**src/rtl/mem_lbarb_pkg.sv**
```systemverilog
// rtl/mem_lbarb_pkg.sv - shared states, default timing constants and counter sizing for the local memory arbiter
package mem_lbarb_pkg;

  typedef enum logic [2:0] {
    IDLE    = 3'd0,
    CPU     = 3'd1,
    BUS     = 3'd2,
    REFRESH = 3'd3,
    RECOVER = 3'd4
  } arb_state_e;

  localparam int REF_INTERVAL_DEF   = 624;
  localparam int REF_CYCLES_DEF     = 8;
  localparam int RECOVER_CYCLES_DEF = 2;
  localparam int MAX_CYCLE_DEF      = 32;

  // Bits needed for a counter running 0..n-1, never narrower than one bit.
  function automatic int cnt_width(input int n);
    return (n < 2) ? 1 : $clog2(n);
  endfunction

endpackage

```
**src/rtl/mem_refresh_timer.sv**
```systemverilog
// rtl/mem_refresh_timer.sv - free-running refresh interval counter with a single pending request flag
module mem_refresh_timer
  import mem_lbarb_pkg::*;
#(
  parameter int REF_INTERVAL = REF_INTERVAL_DEF
) (
  input  logic clk,
  input  logic rst_n,
  input  logic ref_clr,
  output logic ref_pend
);

  localparam int CW = cnt_width(REF_INTERVAL);
  localparam logic [CW-1:0] CNT_LAST = CW'(REF_INTERVAL - 1);

  logic [CW-1:0] cnt;

  // Count every cycle; a wrap raises pending and outranks a same-cycle clear so no interval is lost.
  always_ff @(posedge clk or negedge rst_n) begin
    if (!rst_n) begin
      cnt      <= '0;
      ref_pend <= 1'b0;
    end else if (cnt == CNT_LAST) begin
      cnt      <= '0;
      ref_pend <= 1'b1;
    end else begin
      cnt <= cnt + 1'b1;
      if (ref_clr) begin
        ref_pend <= 1'b0;
      end
    end
  end

endmodule

```
**src/rtl/mem_lbarb.sv**
```systemverilog
// rtl/mem_lbarb.sv - local memory arbiter between CPU, ND-bus and refresh; LBARB_TIMEOUT_EN adds a grant watchdog
module mem_lbarb
  import mem_lbarb_pkg::*;
#(
  parameter int REF_INTERVAL   = REF_INTERVAL_DEF,
  parameter int REF_CYCLES     = REF_CYCLES_DEF,
  parameter int RECOVER_CYCLES = RECOVER_CYCLES_DEF,
  parameter int MAX_CYCLE      = MAX_CYCLE_DEF
) (
  input  logic OSC,
  input  logic MR_n,
  input  logic CRQ_n,
  input  logic CWRITE_n,
  input  logic CDONE_n,
  input  logic BLRQ_n,
  input  logic BWRITE_n,
  input  logic BLOCKL_n,
  input  logic BDRY_n,
  input  logic MOR_n,
  output logic GNT_n,
  output logic CGNT_n,
  output logic BGNT_n,
  output logic REF_n,
  output logic MWRITE_n,
  output logic TOUT
);

  localparam int GMAX_A = (REF_CYCLES > RECOVER_CYCLES) ? REF_CYCLES : RECOVER_CYCLES;
  localparam int GMAX   = (MAX_CYCLE > GMAX_A) ? MAX_CYCLE : GMAX_A;
  localparam int GW     = cnt_width(GMAX);
  localparam logic [GW-1:0] REF_LAST = GW'(REF_CYCLES - 1);
  localparam logic [GW-1:0] REC_LAST = GW'(RECOVER_CYCLES - 1);

  arb_state_e    state, next_state;
  logic [GW-1:0] gcnt;
  logic          blrq_s1, blrq_s2, bwr_s1, bwr_s2;
  logic          fair, fair_set, fair_clr;
  logic          lock_cont;
  logic          mw_lat;
  logic          ref_pend, ref_clr;
  logic          bus_req, cpu_req;
  logic          cpu_hold, bus_hold;
  logic          wd_hit;

  assign bus_req  = !blrq_s2 && MOR_n;
  assign cpu_req  = !CRQ_n && MOR_n;
  assign ref_clr  = (state != REFRESH) && (next_state == REFRESH);
  // A grant is driven only while the master keeps the memory for another cycle, so release shows up one cycle after done.
  assign cpu_hold = (state == CPU) && (next_state == CPU);
  assign bus_hold = (state == BUS) && (next_state == BUS);

`ifdef LBARB_TIMEOUT_EN
  localparam logic [GW-1:0] MAX_LAST = GW'(MAX_CYCLE - 1);
  logic wd_fire;
  logic tout_q;

  assign wd_hit  = (gcnt == MAX_LAST);
  assign wd_fire = wd_hit && (((state == CPU) && CDONE_n) || ((state == BUS) && BDRY_n));
  assign TOUT    = tout_q;

  // Sticky watchdog flag, cleared only by master reset.
  always_ff @(posedge OSC or negedge MR_n) begin
    if (!MR_n) begin
      tout_q <= 1'b0;
    end else if (wd_fire) begin
      tout_q <= 1'b1;
    end
  end
`else
  assign wd_hit = 1'b0;
  assign TOUT   = 1'b0;
`endif

  mem_refresh_timer #(
    .REF_INTERVAL(REF_INTERVAL)
  ) u_refresh_timer (
    .clk     (OSC),
    .rst_n   (MR_n),
    .ref_clr (ref_clr),
    .ref_pend(ref_pend)
  );

  // Two-flop synchroniser for the asynchronous bus request and its write qualifier.
  always_ff @(posedge OSC or negedge MR_n) begin
    if (!MR_n) begin
      blrq_s1 <= 1'b1;
      blrq_s2 <= 1'b1;
      bwr_s1  <= 1'b1;
      bwr_s2  <= 1'b1;
    end else begin
      blrq_s1 <= BLRQ_n;
      blrq_s2 <= blrq_s1;
      bwr_s1  <= BWRITE_n;
      bwr_s2  <= bwr_s1;
    end
  end

  // Next-state decision: refresh first, then bus, then CPU, with the fairness bit letting the CPU win one tie.
  always_comb begin
    next_state = state;
    lock_cont  = 1'b0;
    fair_set   = 1'b0;
    fair_clr   = 1'b0;
    case (state)
      IDLE: begin
        if (ref_pend) begin
          next_state = REFRESH;
        end else if (bus_req && cpu_req && fair) begin
          next_state = CPU;
          fair_clr   = 1'b1;
        end else if (bus_req) begin
          next_state = BUS;
        end else if (cpu_req) begin
          next_state = CPU;
        end
      end
      CPU: begin
        if (!CDONE_n || wd_hit) begin
          next_state = RECOVER;
        end
      end
      BUS: begin
        if (!BDRY_n) begin
          if (!BLOCKL_n && !blrq_s2 && !ref_pend) begin
            lock_cont = 1'b1;
          end else begin
            next_state = RECOVER;
            fair_set   = 1'b1;
          end
        end else if (wd_hit) begin
          next_state = RECOVER;
          fair_set   = 1'b1;
        end
      end
      REFRESH: begin
        if (gcnt == REF_LAST) begin
          next_state = RECOVER;
        end
      end
      RECOVER: begin
        if (gcnt == REC_LAST) begin
          next_state = IDLE;
        end
      end
      default: next_state = IDLE;
    endcase
  end

  // State register plus the per-state cycle counter, restarted on every state change and every locked bus cycle.
  always_ff @(posedge OSC or negedge MR_n) begin
    if (!MR_n) begin
      state <= IDLE;
      gcnt  <= '0;
    end else begin
      state <= next_state;
      if ((next_state != state) || lock_cont || (state == IDLE)) begin
        gcnt <= '0;
      end else begin
        gcnt <= gcnt + 1'b1;
      end
    end
  end

  // Fairness bit and the write qualifier captured when a master is granted.
  always_ff @(posedge OSC or negedge MR_n) begin
    if (!MR_n) begin
      fair   <= 1'b0;
      mw_lat <= 1'b1;
    end else begin
      if (fair_set) begin
        fair <= 1'b1;
      end else if (fair_clr) begin
        fair <= 1'b0;
      end
      if ((state == IDLE) && (next_state == CPU)) begin
        mw_lat <= CWRITE_n;
      end else if ((state == IDLE) && (next_state == BUS)) begin
        mw_lat <= bwr_s2;
      end
    end
  end

  // Registered outputs towards the BD control stage.
  always_ff @(posedge OSC or negedge MR_n) begin
    if (!MR_n) begin
      GNT_n    <= 1'b1;
      CGNT_n   <= 1'b1;
      BGNT_n   <= 1'b1;
      REF_n    <= 1'b1;
      MWRITE_n <= 1'b1;
    end else begin
      GNT_n    <= !(cpu_hold || bus_hold);
      CGNT_n   <= !cpu_hold;
      BGNT_n   <= !bus_hold;
      REF_n    <= !(next_state == REFRESH);
      MWRITE_n <= (cpu_hold || bus_hold) ? mw_lat : 1'b1;
    end
  end

endmodule

```
**config.mk**
```make
export PLATFORM = ihp-sg13g2
export DESIGN_NAME = mem_lbarb
export DESIGN_NICKNAME = d
export VERILOG_FILES = /design/src/rtl/mem_lbarb_pkg.sv /design/src/rtl/mem_refresh_timer.sv /design/src/rtl/mem_lbarb.sv
export SDC_FILE = /design/constraint.sdc
export NUM_CORES = 1
export LEC_CHECK = 0
export BUFFER_PORTS_ARGS = -buffer_cell sg13g2_buf_2
export CORE_MARGIN = 20
export CORE_UTILIZATION = 54
export CTS_CLUSTER_SIZE = 5
export DETAILED_ROUTE_END_ITERATION = 16
export GPL_TIMING_DRIVEN = 0
export PLACE_DENSITY_LB_ADDON = 0.05
export SLEW_MARGIN = 40
export SYNTH_ARGS = -nofsm -noshare
export SYNTH_HDL_FRONTEND = slang
export SYNTH_SLANG_ARGS = --single-unit
export TNS_END_PERCENT = 10
```
**constraint.sdc**
```tcl
create_clock -name OSC -period 1.65 [get_ports OSC]
set_input_delay 0.33 -clock OSC [delete_from_list [all_inputs] [get_ports OSC]]
set_output_delay 0.33 -clock OSC [all_outputs]
set_load 0.02 [all_outputs]
```
# After elaboration in Yosys (flattened, before gate mapping)
# Index checks and enable logic that the tools add are counted.
# W data, S select, Z words.
[word_totals] word_cells=83 in_bits=10 register_bits=30
[op_classes] addsub=2 eq_ne=12 reduce_logical=26 muxes=28
[ops] cell="$mux W3" count=9
[ops] cell="$mux W1" count=16
[ops] cell="$pmux W3 S5" count=1
[ops] cell="$eq A3 B2 Y1 const B" count=4
[ops] cell="$logic_and A1 B1 Y1" count=11
[ops] cell="$add A10 B1 Y10 const B" count=1
[ops] cell="$eq A10 B10 Y1 const B" count=1
[ops] cell="$mux W10" count=1
[ops] cell="$logic_not A1 Y1" count=8
[ops] cell="$eq A3 B1 Y1 const B" count=2
[ops] cell="$reduce_bool A2 Y1" count=3
[ops] cell="$add A5 B1 Y5 const B" count=1
[ops] cell="$eq A5 B1 Y1 const B" count=1
[ops] cell="$eq A5 B3 Y1 const B" count=1
[ops] cell="$mux W5" count=1
[ops] cell="$eq A3 B3 Y1 const B" count=1
[ops] cell="$logic_not A3 Y1" count=1
[ops] cell="$logic_or A1 B1 Y1" count=3
[ops] cell="$ne A3 B2 Y1 const B" count=1
[ops] cell="$ne A3 B3 Y1" count=1

# Longest topological paths before layout
# Gate-level depths: netlist of the first run.
[depth] depth_word=11 ltp_mapped=6 mapped_depth_nobuf=5

# Modules after synthesis
# From an unflattened synthesis of the first run, not the netlist that was laid out.
[hier_totals] cells_unflattened=148 area_unflattened_um2=2585.4
[modules_own_cells] mod="mem_lbarb" cells_per_inst=100 seq_area_each_um2=930.8 n_inst=1 area_per_inst_um2=1671.0
[modules_own_cells] mod="mem_refresh_timer" cells_per_inst=48 seq_area_each_um2=538.9 n_inst=1 area_per_inst_um2=914.4

# Worst setup path after synthesis of the first run
# No wires, ideal clock.
[synth_path] kind="input-to-reg" from="input port MOR_n" to="register REF_n" cell_stages=5 setup_ns=0.117 t_arrival_ns=0.834 path_slack_ns=0.699 path_cell_list="nor2b_1 > a21oi_1 > o21ai_1 > nor2b_1 > and2_1"
[synth_via] elab_chain_len=8
[synth_rtl] element="from (decl)" line="mem_lbarb.sv:19" rtl="input logic MOR_n,"
[synth_rtl] element="$logic_and A1 B1 Y1 (on tied branches)" line="mem_lbarb.sv:46, mem_lbarb.sv:45"
[synth_rtl] element="$mux W3 / $logic_and A1 B1 Y1 (equally long branches)" line="mem_lbarb.sv:113, mem_lbarb.sv:108"
[synth_rtl] element="$mux W3 / $logic_and A1 B1 Y1 (equally long branches)" line="mem_lbarb.sv:111, mem_lbarb.sv:108"
[synth_rtl] element="$mux W3 (*)" line="mem_lbarb.sv:108" rtl="end else if (bus_req && cpu_req && fair) begin"
[synth_rtl] element="$mux W3 (*)" line="mem_lbarb.sv:106" rtl="if (ref_pend) begin"
[synth_rtl] element="$pmux W3 S5 (*)" line="mem_lbarb.sv:104" rtl="case (state)"
[synth_rtl] element="net next_state[0]" line="mem_lbarb.sv:34" rtl="arb_state_e state, next_state;"
[synth_rtl] element="$eq A3 B2 Y1 (*)" line="mem_lbarb.sv:195" rtl="REF_n <= !(next_state == REFRESH);"
[synth_rtl] element="$logic_not A1 Y1 (*)" line="mem_lbarb.sv:195"
[synth_rtl] element="to (signal assigned)" line="mem_lbarb.sv:195"
[synth_rtl] element="to (decl)" line="mem_lbarb.sv:23" rtl="output logic REF_n,"
# Mark *: on every way through the listed nets, which the timed path passes. The rest lies on a longest branch.
# A chain may end at the register's enable or synchronous reset.

# Final worst setup path of the first run
[layout_path] from="register state[1]" to="register mw_lat"
[layout_via] elab_chain_len=8
[layout_rtl] element="from (decl)" line="mem_lbarb.sv:34"
[layout_rtl] element="from (signal assigned)" line="mem_lbarb.sv:155" rtl="state <= next_state;"
[layout_rtl] element="$mux W3" line="mem_lbarb.sv:113" rtl="end else if (cpu_req) begin"
[layout_rtl] element="$mux W3" line="mem_lbarb.sv:111" rtl="end else if (bus_req) begin"
[layout_rtl] element="$mux W3" line="mem_lbarb.sv:108"
[layout_rtl] element="$mux W3" line="mem_lbarb.sv:106"
[layout_rtl] element="$pmux W3 S5" line="mem_lbarb.sv:104"
[layout_rtl] element="$eq A3 B1 Y1 / $eq A3 B2 Y1 (equally long branches)" line="mem_lbarb.sv:175, mem_lbarb.sv:177"
[layout_rtl] element="$logic_and A1 B1 Y1 (on tied branches)" line="mem_lbarb.sv:175, mem_lbarb.sv:177"
[layout_rtl] element="$mux W1 / $reduce_bool A2 Y1 (equally long branches)"
[layout_rtl] element="to (signal assigned)" line="mem_lbarb.sv:176" rtl="mw_lat <= CWRITE_n;"
[layout_rtl] element="to (signal assigned)" line="mem_lbarb.sv:178" rtl="mw_lat <= bwr_s2;"
[layout_rtl] element="to (decl)" line="mem_lbarb.sv:39" rtl="logic mw_lat;"
# Several ways; a longest one is shown, not always the timed one.

==> impl_metrics.env, run 1 <==
export IMPL_outcome="finished clean"
export IMPL_r2r_slack_ns=0.49
export IMPL_drtPass1Iterations=4
export IMPL_endpoint_kind="flop"
export IMPL_grt_util_metal2_pct=13.0
export IMPL_grt_pass1_wl_um=6080
export IMPL_place_gp_congestion=0.497
export IMPL_r2r_end="mw_lat"
export IMPL_fin_crit_ns=1.16
export IMPL_ys_flop_type="dfrbpq_1"
export IMPL_worst_slew_pin_transition_ns=0.249
export IMPL_ant_nets=0
export IMPL_cts_post_setup_buffers_inserted=0
export IMPL_grt_pass1_vias=1062
export IMPL_maxSlewViolCount=0
export IMPL_port_buffers=14
export IMPL_fmax_mhz=859
export IMPL_p_switching_uw=396
export IMPL_drc_errors=0
export IMPL_r2r_start="state[1]"
export IMPL_htreeDepth=3
export IMPL_synth_area_leader_cell="dfrbpq_1"
export IMPL_numCtsBuffers=9
export IMPL_ys_warnings_count=1
export IMPL_mostFrequentLayoutCells="dfrbpq_1 (30), buf_2 (23), o21ai_1 (15), inv_1 (14), nor2_1 (14)"
export IMPL_die_h_um=108
export IMPL_use_metal4_pct=0
export IMPL_netlist_instances=143
export IMPL_num_antenna_cells=0
export IMPL_hp_class="flop to flop"
export IMPL_synth_avg_cell_area_um2=17.7
export IMPL_cts_buffer_depth=2
export IMPL_drtIter0Drc=97
export IMPL_critPathRequiredTime_ns=1.74
export IMPL_initial_core_util_pct=57.8
export IMPL_synth_nets=153
export IMPL_grtUsagemetal3_pct=7.05
export IMPL_rows=17
export IMPL_grt_ovfl_total=0
export IMPL_clk_latency_ns=0.23
export IMPL_fin_setup_tns_ns=0
export IMPL_largest_reg_flops=10
export IMPL_p_clk_share_pct=15.3
export IMPL_worstHoldStart="blrq_s1"
export IMPL_cp_common_cell="o21ai_1"
export IMPL_synth_top_area_share_pct=58.0
export IMPL_crit_fanout=8
export IMPL_p_leak_uw=0.114
export IMPL_irDropWorstVdd_mv=4.18
export IMPL_cts_resized=0
export IMPL_timing_final_crit_share_pct=70.5
export IMPL_slowest_stage="dfrbpq_1"
export IMPL_core_region_area_mm2=0.00438
export IMPL_clock_sinks=30
export IMPL_min_to="blrq_s2"
export IMPL_drv_fanout=0
export IMPL_io_pins=16
export IMPL_track_usage_pct=4.82
export IMPL_wl_um=3710
export IMPL_top_usage_layer="Metal2"
export IMPL_min_path_cells=0
export IMPL_post_drt_wl_per_cell_um=21.1
export IMPL_ys_seq_elements=30
export IMPL_antenna_found_initial=0
export IMPL_swShare_pct=22.4
export IMPL_setup_viol=0
export IMPL_dieArea_mm2=0.0118
export IMPL_clk_pin_slew_worst_paths_ns=0.05
export IMPL_slew_headroom_pct=90.1
export IMPL_place_detailed_hpwl_um=2740
export IMPL_die_x_um=108
export IMPL_start_kind="flop"
export IMPL_arrival_ns=1.26
export IMPL_fin_skew_ns=0.00855
export IMPL_synth_area_leaders="dfrbpq_1 (58%), o21ai_1 (5.4%), nor2_1 (4.0%), xor2_1 (2.9%), inv_1 (2.6%)"
export IMPL_nWellTaps=0
export IMPL_syn_to_final_growth_pct=11.0
export IMPL_root_buffer="buf_2"
export IMPL_path_cells="buf_8, buf_1, or2_1, a21oi_1, o21ai_1, o21ai_1, a221oi_1"
export IMPL_internal_power_uw=1370
export IMPL_cpLargestDelayFamily="compound AO/OA/AOI/OAI gates"
export IMPL_combPwrFrac_pct=19.6
export IMPL_power_frac_seq_pct=65.1
export IMPL_num_vias=1069
export IMPL_holdWs_ns=0.190
export IMPL_max_cap_viol_count=0
export IMPL_rsz0062_at_grt="false"
export IMPL_finalNetCount=186
export IMPL_power_density_mw_per_mm2=629
export IMPL_seq_area_frac_synth_pct=58.0
export IMPL_reg_largest_list="u_refresh_timer.cnt: 10 flops, gcnt: 5 flops, state: 3 flops"
export IMPL_regMostFlops="u_refresh_timer.cnt"
export IMPL_synth_cell_types=29
export IMPL_cp_slowest_stage_delay_ns=0.21
export IMPL_syn_cell_area_mm2=0.00253
export IMPL_final_hold_violation_count=0
export IMPL_viasPerCell=6.07
export IMPL_grt_max_degree=9
export IMPL_hold_buffers=0
export IMPL_critPathKind="flop to flop"
export IMPL_drive_gt1_share_pct=16.5
export IMPL_reg2reg_depth=7
export IMPL_final_common_cell="dfrbpq_1"
export IMPL_path_buf_inv=2
export IMPL_cts_tree="done"
## through the flow
| step | instances | worst slack [ns] | instance area, um2 | utilization, % | total power [uW] |
|---|---|---|---|---|---|
| after global routing | 176 | 0.394 | 2810 | 64.2 | 1850 |
| after global placement | 157 | 0.545 | 2660 | 60.7 | 1490 |
| after CTS | 176 | 0.499 | 2810 | 64.2 | 1780 |
| after detailed placement | 165 | 0.517 | 2720 | 62.1 | 1510 |
| final | 176 | 0.486 | 2810 | 64.2 | 1770 |
| after floorplan | 143 | 0.699 | 2530 | - | 1400 |
## layout make-up
class / count / area (um2)
tie: 1 / 7.26
multi-input combinational: 96 / 938
buffer: 4 / 52.6
timing repair buffer: 22 / 185
fill: 206 / 1570
clock inverter: 2 / 10.9
inverter: 12 / 65.3
sequential: 30 / 1470
clock buffer: 9 / 81.6
## worst max path at each step
stage	start	depth (start not counted)	endpoint	slack, ns
floorplan	MOR_n	5	REF_n	0.70
global placement	MOR_n	6	REF_n	0.54
detailed placement	state[1]	7	mw_lat	0.52
CTS	state[1]	7	mw_lat	0.50
global route	state[1]	7	mw_lat	0.39
finish	state[1]	7	mw_lat	0.49
## cell usage after synthesis, types with 2 or more instances
| cell | instances |
|---|---|
| nor3_1 | 3 |
| xnor2_1 | 3 |
| nand3_1 | 3 |
| or2_1 | 4 |
| nor2b_1 | 5 |
| and4_1 | 3 |
| nor2_1 | 14 |
| dfrbpq_1 | 30 |
| and2_1 | 5 |
| xor2_1 | 5 |
| a21oi_1 | 6 |
| buf_1 | 2 |
| nand4_1 | 3 |
| a21o_1 | 4 |
| o21ai_1 | 15 |
| nand2b_1 | 6 |
| nand2_1 | 9 |
| inv_1 | 12 |
## power groups by stage
| stage | Clock [uW] | Combinational (uW) | Sequential, uW |
|---|---|---|---|
| 6_report | 271 | 346 | 1150 |
| 5_1_grt | 309 | 383 | 1160 |
| 4_1_cts | 283 | 345 | 1150 |
| 3_5_place_dp | 0 | 344 | 1160 |
| 3_3_place_gp | 0 | 316 | 1170 |
| 2_1_floorplan | 0 | 241 | 1160 |
## per-layer routing
metal / wire length [um] / up-vias
Metal5: 0 / -
Metal4: 138 / 0
Metal1: - / 561
Metal2: 1970 / 482
Metal3: 1590 / 26
## cells by family after synthesis
| kind of cell | share of synthesized area, % |
|---|---|
| xor+xnor | 4.58 |
| buf+inv | 4.66 |
| compound gates | 11.1 |
| other cells | 0.287 |
| simple gates | 21.3 |
| flops | 58.0 |
Power figures use the tool's default switching activity.
==> run 2: changes to the inputs <==
--- a/config.mk
+++ b/config.mk
@@ -7,7 +7,7 @@
 export LEC_CHECK = 0
 export BUFFER_PORTS_ARGS = -buffer_cell sg13g2_buf_2
 export CORE_MARGIN = 20
-export CORE_UTILIZATION = 54
+export CORE_UTILIZATION = 51
 export CTS_CLUSTER_SIZE = 5
 export DETAILED_ROUTE_END_ITERATION = 16
 export GPL_TIMING_DRIVEN = 0
==> constraint.sdc (replaced) <==
create_clock -name OSC -period 0.9 [get_ports OSC]
set_input_delay 0.18 -clock OSC [delete_from_list [all_inputs] [get_ports OSC]]
set_output_delay 0.18 -clock OSC [all_outputs]
set_load 0.02 [all_outputs]
==> run 2 against run 1 <==
Net effect:
- the flow now finishes with violations (negative setup slack)
- final cell count up 6.3%
- global-route usage barely moved
- setup slack got worse by 0.58 ns
- via count up 0.84%
- first-iteration DRC count is 45% lower
- non-clock buffer count rose by 6
- critical path depth is the same
- flip-flop and latch count unchanged
- utilization increased by 2.7 points
- clock skew decreased by 0.0042 ns
- final area grew 7.2%
- total power up 110%
- critical endpoint unchanged
- largest power group unchanged
==> impl_metrics.env, run 2 (synthesis results as in run 1) <==
export IMPL_critPathKind="flop to flop"
export IMPL_clk_latency_ns=0.21
export IMPL_num_antenna_cells=0
export IMPL_cp_common_cell="o21ai_1"
export IMPL_reg_largest_list="u_refresh_timer.cnt: 10 flops, gcnt: 5 flops, state: 3 flops"
export IMPL_drv_fanout=0
export IMPL_antenna_found_initial=0
export IMPL_power_density_mw_per_mm2=1210
export IMPL_regMostFlops="u_refresh_timer.cnt"
export IMPL_outcome="finished, violations left"
export IMPL_use_metal4_pct=0
export IMPL_viasPerCell=5.76
export IMPL_drc_errors=0
export IMPL_largest_reg_flops=10
export IMPL_setup_viol=11
export IMPL_fin_skew_ns=0.00440
export IMPL_track_usage_pct=4.84
export IMPL_crit_fanout=8
export IMPL_cts_tree="done"
export IMPL_core_region_area_mm2=0.00450
export IMPL_root_buffer="buf_4"
export IMPL_violations="negative setup slack"
export IMPL_grtUsagemetal3_pct=7.88
export IMPL_slowest_stage="dfrbpq_2"
export IMPL_post_drt_wl_per_cell_um=20.3
export IMPL_critPathRequiredTime_ns=0.97
export IMPL_final_common_cell="dfrbpq_1"
export IMPL_hp_class="input port to flop"
export IMPL_final_hold_violation_count=0
export IMPL_r2r_end="mw_lat"
export IMPL_ant_nets=0
export IMPL_port_buffers=14
export IMPL_rsz0062_at_grt="true"
export IMPL_die_x_um=110
export IMPL_wl_metal4_um=66
export IMPL_syn_to_final_growth_pct=18.9
export IMPL_timing_final_crit_share_pct=110
export IMPL_mostFrequentLayoutCells="dfrbpq_1 (25), buf_2 (17), buf_1 (16), o21ai_1 (15), inv_1 (14)"
export IMPL_r2r_slack_ns=-0.09
export IMPL_wl_metal3_um=1720
export IMPL_initial_core_util_pct=56.2
export IMPL_wl_um=3800
export IMPL_drive_gt1_share_pct=22.5
export IMPL_grt_pass1_wl_um=6440
export IMPL_grt_util_metal2_pct=12.0
export IMPL_p_leak_uw=0.109
export IMPL_num_vias=1078
export IMPL_slew_headroom_pct=91.0
export IMPL_maxSlewViolCount=0
export IMPL_start_kind="flop"
export IMPL_place_gp_congestion=0.486
export IMPL_r2r_start="state[1]"
export IMPL_htreeDepth=3
export IMPL_clk_pin_slew_worst_paths_ns=0.04
export IMPL_arrival_ns=1.07
export IMPL_irDropWorstVdd_mv=11.3
export IMPL_place_detailed_hpwl_um=2800
export IMPL_numCtsBuffers=9
export IMPL_io_pins=16
export IMPL_die_h_um=110
export IMPL_cp_slowest_stage_delay_ns=0.19
export IMPL_endpoint_kind="flop"
export IMPL_fin_setup_tns_ns=-0.712
export IMPL_worstHoldStart="BLRQ_n"
export IMPL_max_cap_viol_count=0
export IMPL_nWellTaps=0
export IMPL_worst_slew_pin_transition_ns=0.226
export IMPL_dieArea_mm2=0.0122
export IMPL_worst_slack_ns=-0.0932
export IMPL_fin_crit_ns=0.993
export IMPL_min_to="blrq_s1"
export IMPL_grt_pass1_vias=1115
export IMPL_finalNetCount=192
export IMPL_grt_max_degree=9
export IMPL_drtIter0Drc=53
export IMPL_path_cells="buf_8, buf_16, nand2b_1, a22oi_1, o21ai_1, o21ai_1, a221oi_1"
export IMPL_grt_ovfl_total=0
export IMPL_top_usage_layer="Metal2"
export IMPL_min_path_cells=2
export IMPL_clock_sinks=30
export IMPL_wl_metal2_um=2020
export IMPL_cts_buffer_depth=2
export IMPL_reg2reg_depth=7
export IMPL_drtPass1Iterations=4
export IMPL_fmax_mhz=1010
export IMPL_rows=17
export IMPL_fin_util_pct=66.9
-- run 2: changes by cell type in the layout (fill, tap and decap cells not counted) --
cell | previous run | this run
buf_2 | 23 | 17
nor2_2 | 1 | 2
buf_1 | 10 | 16
dfrbpq_2 | 0 | 5
buf_4 | 1 | 11
a21oi_2 | 0 | 1
nor2b_1 | 5 | 4
dfrbpq_1 | 30 | 25
buf_16 | 0 | 1
a21oi_1 | 6 | 5
nor2_1 | 14 | 13
nor2b_2 | 1 | 2
-- run 2: area by class of cell --
class | instances | area, um2
clock inverter | 2 | 10.9
clock buffer | 14 | 167
fill | 226 | 1490
tie | 1 | 7.26
inverter | 12 | 65.3
sequential | 30 | 1480
buffer | 4 | 52.6
timing repair buffer | 28 | 279
multi-input combinational | 96 | 951
-- run 2: power breakdown --
part	internal [uW]	total, uW	switching (uW)
Combinational	380	766	386
Clock	433	744	310
Sequential	2050	2120	74.3
Total	2860	3630	771
-- run 2: layer usage --
metal | up-vias | share of wire (%)
Metal1 | 581 | -
Metal2 | 481 | 53
Metal3 | 16 | 45
Metal5 | - | 0
Metal4 | 0 | 1.7
-- run 2: worst max-delay path by stage --
stage | start | end | slack, ns | cells after the start
6_report | state[1] | mw_lat | -0.09 | 7
5_1_grt | state[1] | mw_lat | -0.22 | 7
4_1_cts | state[1] | gcnt[4] | -0.07 | 8
3_5_place_dp | state[1] | gcnt[3] | -0.24 | 7
3_3_place_gp | gcnt[0] | gcnt[4] | -0.12 | 5
2_1_floorplan | gcnt[0] | gcnt[2] | 0.002 | 5
-- run 2: what timing repair did --
item | in CTS | in global routing
setup buffers | 6 | 0
hold buffers | 0 | 0
endpoints found under the hold margin | 0 | 0
resized for setup | 12 | 3
pin swaps | 7 | 5
setup endpoints to repair | 13 | 15
-- run 2: through the flow --
stage	instance area [um2]	cells	power [uW]	hold slack, ns	setup WS (ns)
finish	3010	187	3630	0.0693	-0.0932
global route	3010	187	3820	0.0514	-0.218
CTS	3000	187	3650	0.0566	-0.0703
detailed placement	2720	165	2770	0.186	-0.237
global placement	2660	157	2720	0.184	-0.120
floorplan	2530	143	2570	0.184	0.00174
-- run 2: critical path: cells and delay by family, from the launching register on --
kind | cells | cell delay, ns
flops | 1 | 0.19
compound gates | 4 | 0.47
simple gates | 1 | 0.04
buf+inv | 2 | 0.15
==> run 3: changes to the inputs <==
--- a/config.mk
+++ b/config.mk
@@ -5,7 +5,9 @@
 export SDC_FILE = /design/constraint.sdc
 export NUM_CORES = 1
 export LEC_CHECK = 0
+export ABC_AREA = 1
 export BUFFER_PORTS_ARGS = -buffer_cell sg13g2_buf_2
+export CAP_MARGIN = 20
 export CORE_MARGIN = 20
 export CORE_UTILIZATION = 51
 export CTS_CLUSTER_SIZE = 5
==> constraint.sdc (replaced) <==
create_clock -name OSC -period 0.9 [get_ports OSC]
set_input_delay 0 -clock OSC [delete_from_list [all_inputs] [get_ports OSC]]
set_output_delay 0 -clock OSC [all_outputs]
set_load 0.02 [all_outputs]
==> run 3 against run 2 <==
Net effect:
- the flow still finishes with violations (negative setup slack)
- final area grew 5.2%
- critical path depth is 2 higher
- area after synthesis up 2.9%
- count of clock-buffer cells in the layout unchanged
- first-iteration DRC count shrank 5.7%
- fmax is 0.91% lower
- die area is 1.9% higher
- final cell count up 9.1%
- via count is 2.3% lower
- critical endpoint is now gcnt[2]
- worst hold slack lost 0.033 ns
- synthesized cell count up 9.8%
- largest power group unchanged
- highest routed layer unchanged
- total power up 10%
==> impl_metrics.env, run 3 <==
export IMPL_outcome="finished, violations left"
export IMPL_violations="negative setup slack"
export IMPL_htreeDepth=3
export IMPL_yosys_top_cells_count="dfrbpq_1 (30), inv_1 (24), nand2_1 (20)"
export IMPL_setup_viol=10
export IMPL_clk_pin_slew_worst_paths_ns=0.04
export IMPL_synth_nets=167
export IMPL_ys_seq_elements=30
export IMPL_synth_top_area_share_pct=56.4
export IMPL_fmax_mhz=998
export IMPL_drtIter0Drc=50
export IMPL_synth_area_leaders="dfrbpq_1 (56%), nand2_1 (5.6%), nand2_2 (5.4%), inv_1 (5.0%), nor3_1 (3.8%)"
export IMPL_grt_max_degree=9
export IMPL_place_area_mm2=0.00277
export IMPL_crit_fanout=5
export IMPL_grt_pass1_wl_um=6350
export IMPL_fin_setup_tns_ns=-0.603
export IMPL_ant_nets=0
export IMPL_internal_power_uw=2970
export IMPL_numCtsBuffers=9
export IMPL_cts_buffer_depth=2
export IMPL_clk_latency_ns=0.22
export IMPL_die_x_um=112
export IMPL_antenna_found_initial=0
export IMPL_clock_sinks=30
export IMPL_rsz0062_at_grt="true"
export IMPL_nWellTaps=0
export IMPL_synth_cell_types=26
export IMPL_critPathKind="flop to flop"
export IMPL_viasPerCell=5.16
export IMPL_drc_errors=0
export IMPL_place_detailed_hpwl_um=2740
export IMPL_drive_gt1_share_pct=39.7
export IMPL_syn_cell_area_mm2=0.00261
export IMPL_drtPass1Iterations=4
export IMPL_regMostFlops="u_refresh_timer.cnt"
export IMPL_port_buffers=14
export IMPL_final_hold_violation_count=0
export IMPL_io_pins=16
export IMPL_irDropWorstVdd_mv=6.98
export IMPL_reg_largest_list="u_refresh_timer.cnt: 10 flops, gcnt: 5 flops, state: 3 flops"
export IMPL_finalPower_uw=3990
export IMPL_root_buffer="buf_4"
export IMPL_track_usage_pct=4.88
export IMPL_fin_skew_ns=0.00857
export IMPL_p_switching_uw=1020
export IMPL_dp_worst_setup_slack_ns=-0.140
export IMPL_num_vias=1053
export IMPL_critPathRequiredTime_ns=0.99
export IMPL_start_kind="flop"
export IMPL_combPwrFrac_pct=24.8
export IMPL_initial_core_util_pct=53.9
export IMPL_wl_metal2_um=2270
export IMPL_wl_metal4_um=141
export IMPL_wl_metal3_um=1440
export IMPL_seq_area_frac_synth_pct=56.4
export IMPL_p_leak_uw=0.121
export IMPL_mostFrequentLayoutCells="inv_1 (25), dfrbpq_1 (22), nand2_1 (17), buf_1 (17), buf_2 (17)"
export IMPL_power_frac_seq_pct=56.0
export IMPL_wl_um=3850
export IMPL_slew_headroom_pct=90.5
export IMPL_netlist_instances=157
export IMPL_synth_area_leader_cell="dfrbpq_1"
export IMPL_final_cell_area_mm2=0.00317
export IMPL_grt_ovfl_total=0
export IMPL_arrival_ns=1.09
export IMPL_max_cap_viol_count=0
export IMPL_die_h_um=112
export IMPL_ys_flop_type="dfrbpq_1"
export IMPL_swShare_pct=25.6
export IMPL_ys_warnings_count=1
export IMPL_num_antenna_cells=0
export IMPL_timing_final_crit_share_pct=111
export IMPL_largest_reg_flops=10
export IMPL_regArea_mm2=0.00148
export IMPL_syn_to_final_growth_pct=21.6
export IMPL_cts_tree="done"
export IMPL_endpoint_kind="flop"
export IMPL_dieArea_mm2=0.0124
export IMPL_rows=18
export IMPL_power_density_mw_per_mm2=1260
export IMPL_post_drt_wl_per_cell_um=18.9
export IMPL_p_clk_share_pct=19.2
export IMPL_fin_crit_ns=1.00
export IMPL_synth_avg_cell_area_um2=16.6
export IMPL_finalNetCount=209
export IMPL_maxSlewViolCount=0
export IMPL_worst_slack_ns=-0.102
export IMPL_drv_fanout=0
export IMPL_place_gp_congestion=0.483
export IMPL_worst_slew_pin_transition_ns=0.239
export IMPL_final_common_cell="inv_1"
export IMPL_core_region_area_mm2=0.00483
export IMPL_multi_input_area_mm2=0.00105
export IMPL_yosysMostFrequentCell="dfrbpq_1"
export IMPL_grt_pass1_vias=1089
export IMPL_n_fill_cell=252
export IMPL_hp_class="input port to flop"
run 3: changes by cell type after synthesis, sizes merged, moves of 4 or more:
cell | before | now
o21ai | 15 | 2
or2 | 4 | 0
nand2b | 6 | 2
inv | 12 | 27
a21o | 5 | 1
nor3 | 3 | 13
nand2 | 9 | 33
run 3: path summary, 6_finish.rpt:
path,cells after the start,to,from,slack (ns)
min reg2reg,0,blrq_s2,blrq_s1,0.19
min,4,mw_lat,CWRITE_n,0.04
min in group asynchronous,2,u_refresh_timer.ref_pend,MR_n,0.05
max reg2reg,9,gcnt[2],state[0],-0.10
max in group asynchronous,4,bwr_s2,MR_n,0.30
max,9,gcnt[2],state[0],-0.10
run 3: power groups by stage:
stage          registers, uW  logic [uW]  clock network [uW]
2_1_floorplan           2210         662                   0
6_report                2240         990                 765
3_3_place_gp            2220         841                   0
3_5_place_dp            2230         856                   0
5_1_grt                 2250        1110                 865
4_1_cts                 2230         941                 787
run 3: worst max-delay path, stage by stage (launching register included):
cell      delay [ns]
dfrbpq_2        0.20
inv_4           0.04
nand2_2         0.08
nor2_2          0.08
nand2_2         0.08
nand2_2         0.05
nor2_2          0.03
nor3_2          0.08
nand2_2         0.13
nor3_2          0.11
run 3: what timing repair did:
action	in CTS	in global routing
hold buffers	3	0
gates resized for setup	15	13
pin swaps	8	8
setup endpoints to repair	10	13
hold endpoints to repair	3	0
setup buffers	8	1
run 3: layout make-up:
cell class	count	area share (%)
Sequential cell	30	46.8
Multi-Input combinational cell	98	33.0
Timing Repair Buffer	31	8.93
Clock buffer	14	5.27
Inverter	27	5.21
Clock inverter	2	0.343
Buffer	1	0.229
Tie cell	1	0.229
run 3: cell families after synthesis:
logic type	after synthesis	synth area share [%]
AO/OA/AOI/OAI	7	2.85
AND/OR/NAND/NOR	82	29.1
XOR/XNOR	9	5.01
buffers and inverters	28	6.40
flip-flops	30	56.4
other	1	0.278
run 3: routing by layer:
layer | GRT usage, % | part of all wire [%]
Metal3 | 6.66 | 37
Metal4 | 0 | 3.7
Metal5 | 0 | 0
Metal2 | 13.8 | 59
run 3: through the flow:
step                      cells  hold slack [ns]  utilization (%)
after CTS                   203           0.0226             64.3
after detailed placement    176            0.110             57.4
final                       204           0.0364             65.6
after global routing        204           0.0364             65.6
after global placement      171            0.108             56.6
after floorplan             157           0.0508                -
